===== config.mk =====
export PLATFORM = asap7
export DESIGN_NAME = fifo_rd_drain
export DESIGN_NICKNAME = d
export VERILOG_FILES = /design/src/rtl/fifo_rd_pkg.sv /design/src/rtl/fifo_rd_skid.sv /design/src/rtl/fifo_rd_drain.sv
export SDC_FILE = /design/constraint.sdc
export NUM_CORES = 1
export LEC_CHECK = 0
export BUFFER_PORTS_ARGS = -buffer_cell BUFx2_ASAP7_75t_R
export CORE_UTILIZATION = 40
export CORNER = WC
export CTS_CLUSTER_DIAMETER = 40
export DETAILED_ROUTE_END_ITERATION = 6
export MAX_ROUTING_LAYER = M5
export SYNTH_ARGS = -nofsm -noshare
export SYNTH_HDL_FRONTEND = slang
export SYNTH_HIERARCHICAL = 1
export SYNTH_MINIMUM_KEEP_SIZE = 0
export SYNTH_SLANG_ARGS = --single-unit

===== constraint.sdc =====
# times in ps, capacitances in fF
create_clock -name rclk -period 410 [get_ports rclk]
set_input_delay 20.5 -clock rclk [delete_from_list [all_inputs] [get_ports rclk]]
set_output_delay 20.5 -clock rclk [all_outputs]
set_load 0.5 [all_outputs]

===== src/rtl/fifo_rd_pkg.sv =====
// fifo_rd_pkg: shared definitions for the async-FIFO read-side drain block.
//   - rd_state_e : drain FSM state (IDLE, RUN, STOP, FLUSH), 2-bit encoding
//   - DATA_WIDTH_DEF / CNT_WIDTH_DEF : default widths for data and counters
package fifo_rd_pkg;

  localparam int DATA_WIDTH_DEF = 8;
  localparam int CNT_WIDTH_DEF  = 16;

  typedef enum logic [1:0] {
    IDLE  = 2'd0,
    RUN   = 2'd1,
    STOP  = 2'd2,
    FLUSH = 2'd3
  } rd_state_e;

endpackage


===== src/rtl/fifo_rd_skid.sv =====
// fifo_rd_skid: 2-entry output buffer between the FIFO pop port and the
// valid/ready stream.
//   rclk, rrst_n : clock, synchronous active-low reset
//   clr          : drop all buffered entries (wins over push/pop)
//   push, push_data : write at tail (caller guarantees cnt < 2)
//   m_ready      : downstream accept
//   m_data, m_valid : head entry / buffer non-empty
//   cnt          : occupancy 0..2
//   pop          : transfer happening this cycle (m_valid && m_ready)
module fifo_rd_skid #(
  parameter int DATA_WIDTH = fifo_rd_pkg::DATA_WIDTH_DEF
) (
  input  logic                  rclk,
  input  logic                  rrst_n,
  input  logic                  clr,
  input  logic                  push,
  input  logic [DATA_WIDTH-1:0] push_data,
  input  logic                  m_ready,
  output logic [DATA_WIDTH-1:0] m_data,
  output logic                  m_valid,
  output logic [1:0]            cnt,
  output logic                  pop
);

  logic [1:0][DATA_WIDTH-1:0] mem;
  logic                       wr_ptr;
  logic                       rd_ptr;

  assign m_valid = (cnt != 2'd0);
  assign m_data  = mem[rd_ptr];
  assign pop     = m_valid && m_ready;

  always_ff @(posedge rclk) begin
    if (!rrst_n) begin
      mem    <= '0;
      wr_ptr <= 1'b0;
      rd_ptr <= 1'b0;
      cnt    <= 2'd0;
    end else if (clr) begin
      wr_ptr <= 1'b0;
      rd_ptr <= 1'b0;
      cnt    <= 2'd0;
    end else begin
      if (push) begin
        mem[wr_ptr] <= push_data;
        wr_ptr      <= ~wr_ptr;
      end
      if (pop)
        rd_ptr <= ~rd_ptr;
      // push+pop together leaves occupancy unchanged: 1 byte/cycle at cnt=1
      case ({push, pop})
        2'b10:   cnt <= cnt + 2'd1;
        2'b01:   cnt <= cnt - 2'd1;
        default: cnt <= cnt;
      endcase
    end
  end

endmodule


===== src/rtl/fifo_rd_drain.sv =====
// fifo_rd_drain: read-clock-domain consumer for the async FIFO. Pops bytes via
// rinc/rdata/rempty and re-presents them on a valid/ready stream through a
// 2-entry buffer, with run/stop/flush control and a popped-byte counter.
//   rclk, rrst_n      : read clock, synchronous active-low reset
//   rempty, rdata     : FIFO status/data (rdata valid whenever rempty=0)
//   rinc              : FIFO pop strobe
//   rd_en             : 1 = consume, 0 = stop and drain the buffer
//   flush             : one-cycle pulse, discard buffer and empty the FIFO
//   m_data, m_valid, m_ready : output stream
//   rd_count          : entries popped since reset (wraps)
//   busy              : FSM not in IDLE
// Optional (FIFO_RD_STATS_EN defined):
//   stall_count : cycles in RUN starved (rempty=1 with buffer room)
//   bp_count    : cycles back-pressured (m_valid && !m_ready)
module fifo_rd_drain
  import fifo_rd_pkg::*;
#(
  parameter int DATA_WIDTH = DATA_WIDTH_DEF,
  parameter int CNT_WIDTH  = CNT_WIDTH_DEF
) (
  input  logic                  rclk,
  input  logic                  rrst_n,
  input  logic                  rempty,
  input  logic [DATA_WIDTH-1:0] rdata,
  output logic                  rinc,
  input  logic                  rd_en,
  input  logic                  flush,
  output logic [DATA_WIDTH-1:0] m_data,
  output logic                  m_valid,
  input  logic                  m_ready,
  output logic [CNT_WIDTH-1:0]  rd_count,
`ifdef FIFO_RD_STATS_EN
  output logic [CNT_WIDTH-1:0]  stall_count,
  output logic [CNT_WIDTH-1:0]  bp_count,
`endif
  output logic                  busy
);

  rd_state_e  state, state_nxt;
  logic [1:0] cnt;
  logic       pop;
  logic       push;
  logic       clr;
  logic       drained;

  // Only RUN writes the buffer; FLUSH pops are discarded.
  assign push = rinc && (state == RUN);
  // Entering FLUSH empties the buffer at the next edge.
  assign clr  = flush && (state != FLUSH);
  // Buffer will be empty after this cycle's transfer.
  assign drained = (cnt == 2'd0) || ((cnt == 2'd1) && pop);
  assign busy = (state != IDLE);

  fifo_rd_skid #(.DATA_WIDTH(DATA_WIDTH)) u_skid (
    .rclk      (rclk),
    .rrst_n    (rrst_n),
    .clr       (clr),
    .push      (push),
    .push_data (rdata),
    .m_ready   (m_ready),
    .m_data    (m_data),
    .m_valid   (m_valid),
    .cnt       (cnt),
    .pop       (pop)
  );

  always_ff @(posedge rclk) begin
    if (!rrst_n) state <= IDLE;
    else         state <= state_nxt;
  end

  // rinc depends only on state, rempty and registered cnt, never on m_ready.
  always_comb begin
    state_nxt = state;
    rinc      = 1'b0;
    case (state)
      IDLE: begin
        if (flush)      state_nxt = FLUSH;
        else if (rd_en) state_nxt = RUN;
      end
      RUN: begin
        rinc = !rempty && (cnt < 2'd2);
        if (flush)       state_nxt = FLUSH;
        else if (!rd_en) state_nxt = STOP;
      end
      STOP: begin
        if (flush)        state_nxt = FLUSH;
        else if (rd_en)   state_nxt = RUN;
        else if (drained) state_nxt = IDLE;
      end
      FLUSH: begin
        rinc = !rempty;
        if (rempty) state_nxt = IDLE;
      end
      default: state_nxt = IDLE;
    endcase
  end

  always_ff @(posedge rclk) begin
    if (!rrst_n)   rd_count <= '0;
    else if (rinc) rd_count <= rd_count + CNT_WIDTH'(1);
  end

`ifdef FIFO_RD_STATS_EN
  always_ff @(posedge rclk) begin
    if (!rrst_n) begin
      stall_count <= '0;
      bp_count    <= '0;
    end else begin
      if ((state == RUN) && rempty && (cnt < 2'd2))
        stall_count <= stall_count + CNT_WIDTH'(1);
      if (m_valid && !m_ready)
        bp_count <= bp_count + CNT_WIDTH'(1);
    end
  end
`endif

endmodule


# After elaboration in Yosys (flattened, before gate mapping)
# Index checks and enable logic that the tools add are counted.
[word_totals]
register_bits = 38
out_inout_bits = 27
elab_cells = 61
[op_classes]
n_addsub = 3
order_cmp = 4
eq_ne = 11
n_mux = 16
bitwise = 4
reduce_logical = 16
[ops]
columns = ["cell", "n"]
rows = [
  ["8-bit two-way mux", 3],
  ["16-bit by 1-bit adder with 16-bit output, second input constant", 1],
  ["16-bit bitwise mux", 1],
  ["2-bit two-way mux", 8],
  ["8-bit demux with 1-bit select", 1],
  ["2-bit case mux with 4 select lines", 1],
  ["2-bit by 1-bit == test with 1-bit output, second input constant", 3],
  ["2-bit == test, second input constant", 3],
  ["1-bit logical AND", 6],
  ["3-bit != test, second input constant", 2],
  ["2-bit nonzero test", 3],
  ["2-bit logical NOT", 2],
  ["1-bit by 2-bit less-than comparator with 1-bit output, second input constant", 2],
  ["2-bit != test, second input constant", 2],
  ["4-bit != test, second input constant", 1],
  ["1-bit inverter", 4],
  ["2-bit case mux with 2 select lines", 1],
  ["4-bit AND reduction", 1],
  ["2-bit by 1-bit adder with 2-bit output, second input constant", 1],
  ["2-bit less-than comparator, second input constant", 1],
  ["1-bit case mux with 2 select lines", 1],
  ["2-bit AND reduction", 1],
  ["2-bit OR reduction", 1],
  ["2-bit by 1-bit subtractor with 2-bit output, second input constant", 1],
  ["3 further kinds", 3],
]

# Logic depth before layout (Yosys ltp)
# Gate-level depths: netlist (run 1).
[logic_depth]
depth_word = 8
mapped_depth = 10

# Modules after synthesis
# The synthesis (run 1) kept the hierarchy.
[modules_own_cells]
columns = ["mod", "instances", "cells_each", "area_per_inst_um2"]
rows = [
  ["fifo_rd_skid", 1, 123, 16.475],
  ["fifo_rd_drain", 1, 115, 14.055],
]

# Worst setup path after synthesis (run 1)
# Ideal clock, no wire load.
[synth_path]
kind = "reg-to-reg"
start = "register u_skid.cnt[1]"
end = "register u_skid/mem[3] in the netlist's numbering"
arrival_time_ps = 428.1
required_time_ps = 383.2
slack_ps = -44.9
stages_incl_launch_ff = 11
n_path_buf = 3
synth_period_minus_slack_ps = 454.9
path_cell_list = "DFFHQNx1 > INVx1 > INVx1 > AND3x1 > INVx3 > OR3x1 > BUFx6f > BUFx12f > NAND2x1 > OA211x2 > BUFx6f"
[synth_via]
elab_chain_cells = 5
[synth_lines]
columns = ["element", "line", "rtl"]
rows = [
  ["start: declaration", "fifo_rd_skid.sv:21", "output logic [1:0] cnt,"],
  ["start signal: assignment", "fifo_rd_skid.sv:52", "2'b10: cnt <= cnt + 2'd1;"],
  ["start signal: assignment", "fifo_rd_skid.sv:53", "2'b01: cnt <= cnt - 2'd1;"],
  ["start signal: assignment", "fifo_rd_skid.sv:54", "default: cnt <= cnt;"],
  ["2-bit less-than comparator", "fifo_rd_drain.sv:82", "rinc = !rempty && (cnt < 2'd2);"],
  ["1-bit logical AND", "fifo_rd_drain.sv:82", ""],
  ["1-bit case mux with 2 select lines", "fifo_rd_drain.sv:76", "case (state)"],
  ["1-bit logical AND", "fifo_rd_drain.sv:47", "assign push = rinc && (state == RUN);"],
  ["named net push", "fifo_rd_drain.sv:42", "logic push;"],
  ["2-bit AND reduction (no source line)", "--", ""],
  ["end signal: indexed assignment", "fifo_rd_skid.sv:45", "mem[wr_ptr] <= push_data;"],
  ["end: declaration", "fifo_rd_skid.sv:25", "logic [1:0][DATA_WIDTH-1:0] mem;"],
]
# The timed path passes the listed nets, and every way through them passes these cells.
# A chain may end at the register's enable or synchronous reset.

# Final worst setup path (run 1)
[layout_path]
start = "register state[0]"
end = "register rd_count[8]"
[layout_via]
elab_chain_cells = 2
[layout_lines]
columns = ["element", "line", "rtl"]
rows = [
  ["start: declaration", "fifo_rd_drain.sv:39", "rd_state_e state, state_nxt;"],
  ["start signal: assignment", "fifo_rd_drain.sv:69", "else state <= state_nxt;"],
  ["2-bit == test or 2-bit by 1-bit == test with 1-bit output (tied branches)", "fifo_rd_drain.sv:76", ""],
  ["1-bit case mux with 2 select lines (*)", "fifo_rd_drain.sv:76", ""],
  ["end signal: assignment", "fifo_rd_drain.sv:101", "else if (rinc) rd_count <= rd_count + CNT_WIDTH'(1);"],
  ["end: declaration", "fifo_rd_drain.sv:31", "output logic [CNT_WIDTH-1:0] rd_count,"],
]
# Mark *: on every way between the ends. The rest lies on a longest branch, timed or not.

==> results of run 1 <==
==> how the worst min path moves through the flow <==
stage / start / endpoint / slack (ps) / cells after the start
3_3_place_gp: m_ready / u_skid/cnt[1] / 78 / 3
3_5_place_dp: rdata[4] / u_skid/mem[12] / 78 / 2
2_1_floorplan: m_ready / u_skid/cnt[1] / 38 / 2
4_1_cts: flush / u_skid/wr_ptr / 1 / 4
5_1_grt: rdata[7] / u_skid/mem[7] / 0.3 / 3
6_report: flush / u_skid/wr_ptr / 2 / 4
==> worst max-delay path, stage by stage, from the launching register on <==
cell and delay [ps]:
DFFHQNx1 115, AO211x2 62, OR5x1 80, BUFx6f 42, XNOR2x2 46, AND2x2 28
==> Yosys cell counts (3+ instances only) <==
cell type and n:
INVx1 34, AO21x1 7, NAND2x1 32, OA21x2 9, OAI21x1 9, XNOR2x2 5, AND3x1 11, OR4x1 3
DFFHQNx1 38, OR3x1 9, AND2x2 10, BUFx12f 3, OA211x2 22, BUFx6f 19, BUFx2 9
==> sequential cells by signal (all words and copies together) (netlist names) <==
register / flops
rd_count: 16
state: 2
u_skid/cnt: 2
u_skid/mem: 16
u_skid/rd_ptr: 1
u_skid/wr_ptr: 1
==> power by group through the flow <==
| stage | Combinational [uW] | Clock, uW | Sequential [uW] |
|---|---|---|---|
| 5_1_grt | 22.2 | 58.6 | 90.5 |
| 6_report | 20.9 | 54.8 | 90.3 |
| 4_1_cts | 20.9 | 56.3 | 90.3 |
| 2_1_floorplan | 17.9 | 0 | 93.7 |
| 3_3_place_gp | 19.7 | 0 | 94.1 |
| 3_5_place_dp | 19.8 | 0 | 94.1 |
==> kinds of logic after synthesis <==
| family | after synthesis | synth area share [%] |
|---|---|---|
| simple gates | 76 | 22.68 |
| buf+inv | 69 | 19.96 |
| compound gates | 50 | 18.43 |
| flops | 38 | 36.29 |
| xor+xnor | 5 | 2.627 |
==> final cells by class <==
type / instances / area, um2 / area share [%]
inverter: 35 / 1.604 / 4.743
tap: 64 / 1.866 / 5.520
clock inverter: 1 / 0.07290 / 0.2156
sequential: 38 / 11.08 / 32.77
multi-input combinational: 131 / 13.59 / 40.19
clock buffer: 7 / 0.7727 / 2.285
timing repair buffer: 63 / 4.826 / 14.27
==> metrics by stage <==
stage / instances / instance area [um2] / util (%)
final: 339 / 33.81 / 45.01
after global placement: 321 / 32.24 / 42.92
after floorplan: 238 / 30.81 / -
after global routing: 339 / 33.81 / 45.01
after CTS: 338 / 33.74 / 44.91
after detailed placement: 321 / 32.24 / 42.92
==> per-layer routing <==
| layer | part of all wire, % | wire, um |
|---|---|---|
| M7 | 0 | 0 |
| M6 | 0 | 0 |
| M5 | 5.6 | 25 |
| M4 | 6.5 | 29 |
| M3 | 44 | 197 |
| M2 | 43 | 191 |
==> results.cfg, run 1 <==
[outcome]
status = complete, no violations

[global_route]
use_m2_pct = 11.96
grt.total_usage_pct = 6.634
use_m3_pct = 8.900
grt_pass1_vias = 1785
top_usage_layer = M2
grt_remaining_overflow = 0
grt_pass1_wl_um = 759
grt_max_degree = 39
grtUsagem4_pct = 1.973

[clocking]
cts.sinks = 38
cts_tree = done
post-cts-setup-buffers = 0
worstSkewPairLatency_ps = 78
clockBufferDepth = 2
cts_resized = 0
clk_pin_slew_ps = 54
hold_buffers = 9
htreeDepth = 2
cts_buffers = 5
cts-root-buf = BUFx2

[die]
core_um2 = 75.12
start_util_pct = 40.65
ios = 41
die_y_um = 10.74
rows = 32
dieArea_um2 = 115.3
die_w_um = 10.74

[sta]
period_minus_slack_ps = 393.1
fin_crit_sh_pct = 95.88
final_max_slew_viol_count = 0
fin_ws_ps = 16.90
hold_slack_ps = 2.332
hold_viol_final = 0
setup_tns_ps = 0
setup_viol = 0
max_freq_ghz = 2.544
worstMarginPinSlew_ps = 179.8
rsz0062_at_grt = false
clock_skew_ps = 6.193
timing.slew.headroom_pct = 43.80

[routing]
via_count = 1909
ant_nets = 0
drt_pass1_iterations = 4
post_drt_wl_per_cell_um = 1.307
wirelength_um = 443
viasPerCell = 5.631
drt_iter0_markers = 60
route.detailed.drc = 0

[setup_path]
r2r-start = state[0]
start_kind = flip-flop
worst-r2r-cell-count = 5
critical_path_class = reg -> reg
arrival_ps = 451
crit_end = rd_count[8]
required_ps = 468
worstSetupStartpoint = state[0]
crit_fanout = 15
reg2reg_slack_ps = 17
critPathCaptureType = flip-flop
r2r_end = rd_count[8]

[layout]
fin_nets = 288
fillerInstances = 420
syn2layout_area_growth_pct = 10.74
drive_gt1_share_pct = 47.64
n_antenna_cell = 0
final_common_cell = BUFx2
layout_common_cells = 64 x BUFx2, 38 x DFFHQNx1, 32 x INVx1, 31 x NAND2x1, 22 x OA211x2

[power_and_ir_drop]
peakVddDrop_mv = 1.227
sw_frac_of_total_pct = 23.30
p_switching_uw = 38.68
clkPwrFrac_pct = 33.0
seqPwrFrac_pct = 54.4
cellInternalPower_uw = 126.8
leakage_uw = 0.4756
power.total_uw = 166.0
p_comb_share_pct = 12.6
p_per_area_nw_per_um2 = 4910

[logic_synthesis]
yosysUniqueCellTypes = 28
yosysWarnings = 33
synth_cells = 238
synth.avg_cell_area_um2 = 0.1283
async_reset_ff_share_pct = 0
synth_ff_type = DFFHQNx1
synth_top_cell_by_area = DFFHQNx1
yosys.area.top_type_share_pct = 36.29
netlist_area_um2 = 30.53
ys_seq_area_share_pct = 36.29
ys_ff_latch = 38
syn_nets = 252
synthTopCellsByArea = DFFHQNx1 36%, NAND2x1 9.2%, BUFx6f 9.1%

[flow_run]
max_cap_violations = 0

[hold_path]
hold_class = in -> reg

[place]
place_ws_ps = 23.07
dp_hpwl_um = 332.9
portBuffers = 40
gp_congestion = 0.5286
Note: power is estimated with default switching activity, not from simulation.
==> run 2: changes to the inputs <==
--- a/config.mk
+++ b/config.mk
@@ -11,6 +11,7 @@
 export CTS_CLUSTER_DIAMETER = 40
 export DETAILED_ROUTE_END_ITERATION = 6
 export MAX_ROUTING_LAYER = M5
+export RECOVER_POWER = 100
 export SYNTH_ARGS = -nofsm -noshare
 export SYNTH_HDL_FRONTEND = slang
 export SYNTH_HIERARCHICAL = 1
==> run 2 against run 1 <==
  * Cell count stayed put
  * Flip-flop and latch count stayed put
  * Clock skew hardly changed
  * Setup slack better by 0.080 ps
  * Clock-buffer cell count stayed put
  * Register-to-register slack hardly changed
  * Maximum frequency hardly changed
  * Combinational power hardly changed
  * First-iteration DRC count is 17% lower
  * Non-clock buffer count stayed put
==> results.cfg, run 2 (synthesis results as in run 1) <==
[setup_path]
crit_fanout = 15
r2r-start = state[0]
critical_path_class = reg -> reg
critPathCaptureType = flip-flop
required_ps = 468
start_kind = flip-flop
worstSetupStartpoint = state[0]
arrival_ps = 451

[die]
die_y_um = 10.74
rows = 32
start_util_pct = 40.65
core_um2 = 75.12
ios = 41
die_w_um = 10.74
dieArea_um2 = 115.3

[layout]
fillerInstances = 421
final_cell_area_um2 = 33.80
largestRegisters = rd_count x16, u_skid/mem x16
n_antenna_cell = 0
final_cell_count_no_fill = 339
fin_nets = 288
final_common_cell = BUFx2
drive_gt1_share_pct = 47.64
layout_common_cells = 65 x BUFx2, 38 x DFFHQNx1, 32 x INVx1, 31 x NAND2x1, 22 x OA211x2
syn2layout_area_growth_pct = 10.70

[place]
gp_congestion = 0.5286
portBuffers = 40
placed_area_um2 = 32.24
dp_hpwl_um = 332.9
place_ws_ps = 23.07
place_inst = 321

[power_and_ir_drop]
leakage_uw = 0.4748
peakVddDrop_mv = 1.227
power.total_uw = 166.0
p_per_area_nw_per_um2 = 4911

[sta]
clock_skew_ps = 6.193
fin_ws_ps = 16.98
max_freq_ghz = 2.544
timing.slew.headroom_pct = 44.02
setup_tns_ps = 0
period_minus_slack_ps = 393.0
hold_viol_final = 0
setup_viol = 0
rsz0062_at_grt = false
worstMarginPinSlew_ps = 179.1
final_max_slew_viol_count = 0
fin_crit_sh_pct = 95.86

[global_route]
grt_remaining_overflow = 0
grt_max_degree = 39
grt.total_usage_pct = 6.634
grt_pass1_vias = 1785
grt_pass1_wl_um = 759

[routing]
drt_pass1_iterations = 4
ant_nets = 0
wirelength_um = 443
wl_m3_um = 197
drt_iter0_markers = 50
post_drt_wl_per_cell_um = 1.307
wl_m2_um = 191
via_count = 1912
wl_m4_um = 29
viasPerCell = 5.640
route.detailed.drc = 0

[clocking]
cts-root-buf = BUFx2
worstSkewPairLatency_ps = 78
clockBufferDepth = 2
clk_pin_slew_ps = 54
cts_tree = done
cts.sinks = 38
hold_buffers = 9
cts_resized = 0
post-cts-setup-buffers = 0
cts_buffers = 5
htreeDepth = 2

[hold_path]
hold_class = in -> reg
min_from = flush

[flow_run]
max_cap_violations = 0

[outcome]
status = complete, no violations
run 2: worst paths after layout:
kind              endpoint  slack, ps  cells after the start
max reg2reg    rd_count[8]         17                      5
max            rd_count[8]         17                      5
min          u_skid/wr_ptr          2                      4
min reg2reg    rd_count[7]        105                      2
run 2: worst max-delay path, stage by stage, from the launching register on:
cell	delay (ps)
DFFHQNx1	115
AO211x2	62
OR5x1	80
BUFx6f	42
XNOR2x2	46
AND2x2	28
run 2: final cells by class:
class / instances / area, um2 / share of cell area [%]
Sequential cell: 38 / 11.08 / 32.79
Clock buffer: 7 / 0.7727 / 2.286
Inverter: 35 / 1.604 / 4.745
Clock inverter: 1 / 0.07290 / 0.2157
Tap cell: 64 / 1.866 / 5.522
Multi-Input combinational cell: 131 / 13.59 / 40.21
Timing Repair Buffer: 63 / 4.811 / 14.24
run 2: metal layers:
| layer | global-route usage (%) | vias up | share of wire [%] |
|---|---|---|---|
| M1 | - | 829 | - |
| M2 | 11.96 | 960 | 43 |
| M3 | 8.900 | 89 | 44 |
| M4 | 1.973 | 34 | 6.5 |
| M5 | 2.348 | 0 | 5.6 |
| M6 | - | 0 | 0 |
| M7 | - | - | 0 |
run 2: power breakdown:
group          switching [uW]  leakage, uW  internal, uW
logic                    8.78        0.363          11.7
clock network            28.2       0.0143          26.6
registers                1.71       0.0971          88.5
run 2: stage by stage:
stage | hold slack, ps | util, %
6_report | 2.332 | 44.99
5_1_grt | 0.2960 | 44.99
4_1_cts | 1.280 | 44.91
3_5_place_dp | 78.44 | 42.92
3_3_place_gp | 77.64 | 42.92
2_1_floorplan | 38.41 | -
==> run 3: changes to the inputs <==
--- a/config.mk
+++ b/config.mk
@@ -5,6 +5,7 @@
 export SDC_FILE = /design/constraint.sdc
 export NUM_CORES = 1
 export LEC_CHECK = 0
+export ABC_AREA = 1
 export BUFFER_PORTS_ARGS = -buffer_cell BUFx2_ASAP7_75t_R
 export CORE_UTILIZATION = 40
 export CORNER = WC
==> run 3 against run 2 <==
  * Critical path type unchanged
  * Critical path depth is 2 higher
  * Core utilization is 4.1 points higher
  * Critical endpoint is now u_skid/mem[14]
  * Via count is 11% higher
==> results.cfg, run 3 <==
[logic_synthesis]
yosysWarnings = 33
netlist_area_um2 = 31.90
synth_ff_type = DFFHQNx1
async_reset_ff_share_pct = 0
synth_common_cells = 41 x INVx1, 38 x DFFHQNx1, 32 x AOI21x1
synthTopCellsByArea = DFFHQNx1 35%, AOI21x1 12%, NOR2x1 7.4%
yosys.area.top_type_share_pct = 34.73
synth_cells = 257
ys_seq_area_share_pct = 34.73
yosysUniqueCellTypes = 26
synth.avg_cell_area_um2 = 0.1241
ys_ff_latch = 38
synth_top_cell_by_area = DFFHQNx1
syn_nets = 271
yosysMostFrequentCell = INVx1

[power_and_ir_drop]
p_per_area_nw_per_um2 = 4623
leakage_uw = 0.4607
peakVddDrop_mv = 1.166

[sta]
worstMarginPinSlew_ps = 157.8
period_minus_slack_ps = 393.6
timing.slew.headroom_pct = 50.68
setup_tns_ps = 0
hold_viol_final = 0
rsz0062_at_grt = false
setup_viol = 0
hold_slack_ps = 10.66
final_max_slew_viol_count = 0
clock_skew_ps = 8.035
max_freq_ghz = 2.541
fin_crit_sh_pct = 95.99

[setup_path]
cp_num_cells = 7
required_ps = 465
start_kind = flip-flop
crit_slowest_cell = DFFHQNx1
worstSetupStartpoint = state[1]
r2r-start = state[1]
arrival_ps = 449
crit_end = u_skid/mem[14]
worstPathCellList = INVx1, NOR2x1, AND3x1, NAND2x1, NOR2x1, INVx3, AOI21x1
crit_buf_inv = 2
critPathCaptureType = flip-flop
crit_fanout = 9
reg2reg_slack_ps = 16
cp_slowest_stage_delay_ps = 90
critical_path_class = reg -> reg
crit_path_frequent_cell = NOR2x1
cp_top_family = simple AND/OR/NAND/NOR gates
r2r_end = u_skid/mem[14]
worst-r2r-cell-count = 7

[clocking]
htreeDepth = 2
worstSkewPairLatency_ps = 79
cts_tree = done
post-cts-setup-buffers = 0
cts.sinks = 38
cts_buffers = 5
clockBufferDepth = 2
cts-root-buf = BUFx2
clk_pin_slew_ps = 56

[layout]
multi_input_area_um2 = 17.25
final_common_cell = BUFx2
layout_common_cells = 66 x BUFx2, 44 x INVx1, 38 x DFFHQNx1, 32 x AOI21x1, 27 x NOR2x1
fillerInstances = 450
n_antenna_cell = 0
syn2layout_area_growth_pct = 17.73
drive_gt1_share_pct = 35.13
final-seq-area_um2 = 11.08
largestRegisters = rd_count x16, u_skid/mem x16
fin_nets = 329

[outcome]
status = complete, no violations

[global_route]
grt.total_usage_pct = 7.274
grt_pass1_vias = 2070
grt_remaining_overflow = 0
grt_pass1_wl_um = 894
grt_max_degree = 14

[flow_run]
max_cap_violations = 0

[die]
ios = 41
die_y_um = 10.93
start_util_pct = 41.69
rows = 32
core_um2 = 76.52
die_w_um = 10.93
dieArea_um2 = 119.5

[place]
gp_congestion = 0.5277
portBuffers = 40
dp_hpwl_um = 407.3

[routing]
drt_pass1_iterations = 2
viasPerCell = 5.597
route.detailed.drc = 0
post_drt_wl_per_cell_um = 1.376
wirelength_um = 523
ant_nets = 0
wl_m2_um = 254
highest_layer = M5
via_count = 2127
wl_m4_um = 26
wl_m3_um = 222
drt_iter0_markers = 14

[hold_path]
hold_class = in -> reg
[run 3: cell types whose count changed after synthesis, sizes merged, moves of 5 or more]
| cell | delta |
|---|---|
| BUF | -25 |
| OA211 | -21 |
| AOI211 | +12 |
| OR3 | -9 |
| NOR2 | +29 |
| INV | +14 |
| OR4 | -5 |
| AOI21 | +32 |
| NAND2 | -12 |
| AND2 | +14 |
| XNOR2 | -5 |
| OA21 | -6 |
[run 3: area by class of cell]
type	instances	share of cell area (%)
multi-input cells	161	45.92
inverters	49	5.939
clock buffers	8	2.019
flip-flops and latches	38	29.50
repair buffers	60	11.65
well taps	64	4.969
[run 3: logic make-up after synthesis]
family,Yosys count,synth area share [%]
and+or+nand+nor,90,27.24
AOI/OAI and AO/OA,70,27.10
buffers and inverters,58,10.42
DFF,38,34.73
xor gates and xnor gates,1,0.5027
[run 3: repair_timing]
action	in CTS	in global routing
hold buffers	12	0
gates resized for setup	0	1
hold endpoints to repair	25	0
endpoints found under the setup margin	0	8
[run 3: stage by stage]
| step | total power [uW] | utilization [%] | setup slack (ps) | instance area [um2] | cells |
|---|---|---|---|---|---|
| CTS | 175.6 | 49.50 | 8.147 | 37.88 | 380 |
| global placement | 125.4 | 47.37 | 29.08 | 36.25 | 360 |
| detailed placement | 125.3 | 47.37 | 18.81 | 36.25 | 360 |
| finish | 173.6 | 49.09 | 16.45 | 37.56 | 380 |
| global route | 179.7 | 49.09 | 2.295 | 37.56 | 380 |
| floorplan | 118.9 | - | 6.913 | 31.90 | 257 |
[run 3: power by group]
group          switching [uW]  leakage (uW)  total (uW)  internal (uW)
registers                2.16        0.0973        91.9           89.6
clock network            27.9        0.0118        50.9           23.0
logic                    16.2         0.352        30.8           14.3
[run 3: how the worst min path moves through the flow]
stage / from / endpoint / slack [ps] / depth (start not counted)
2_1_floorplan: rrst_n / state[1] / 41 / 2
3_3_place_gp: rdata[7] / u_skid/mem[15] / 83 / 4
3_5_place_dp: u_skid/mem[11] / u_skid/mem[11] / 83 / 1
4_1_cts: rempty / state[1] / 8 / 5
5_1_grt: rempty / state[1] / 5 / 5
6_report: rempty / state[1] / 11 / 5
[run 3: routing by layer]
metal / global-route usage (%) / vias up
M7: - / -
M6: - / 0
M5: 1.898 / 0
M4: 2.027 / 25
M3: 9.964 / 72
M2: 13.56 / 1103
M1: - / 927
[run 3: worst min-delay path, stage by stage]
cell and delay [ps]:
BUFx2 25, NOR2x1 19, AOI21x1 14, OR2x2 27
AOI21x1 12
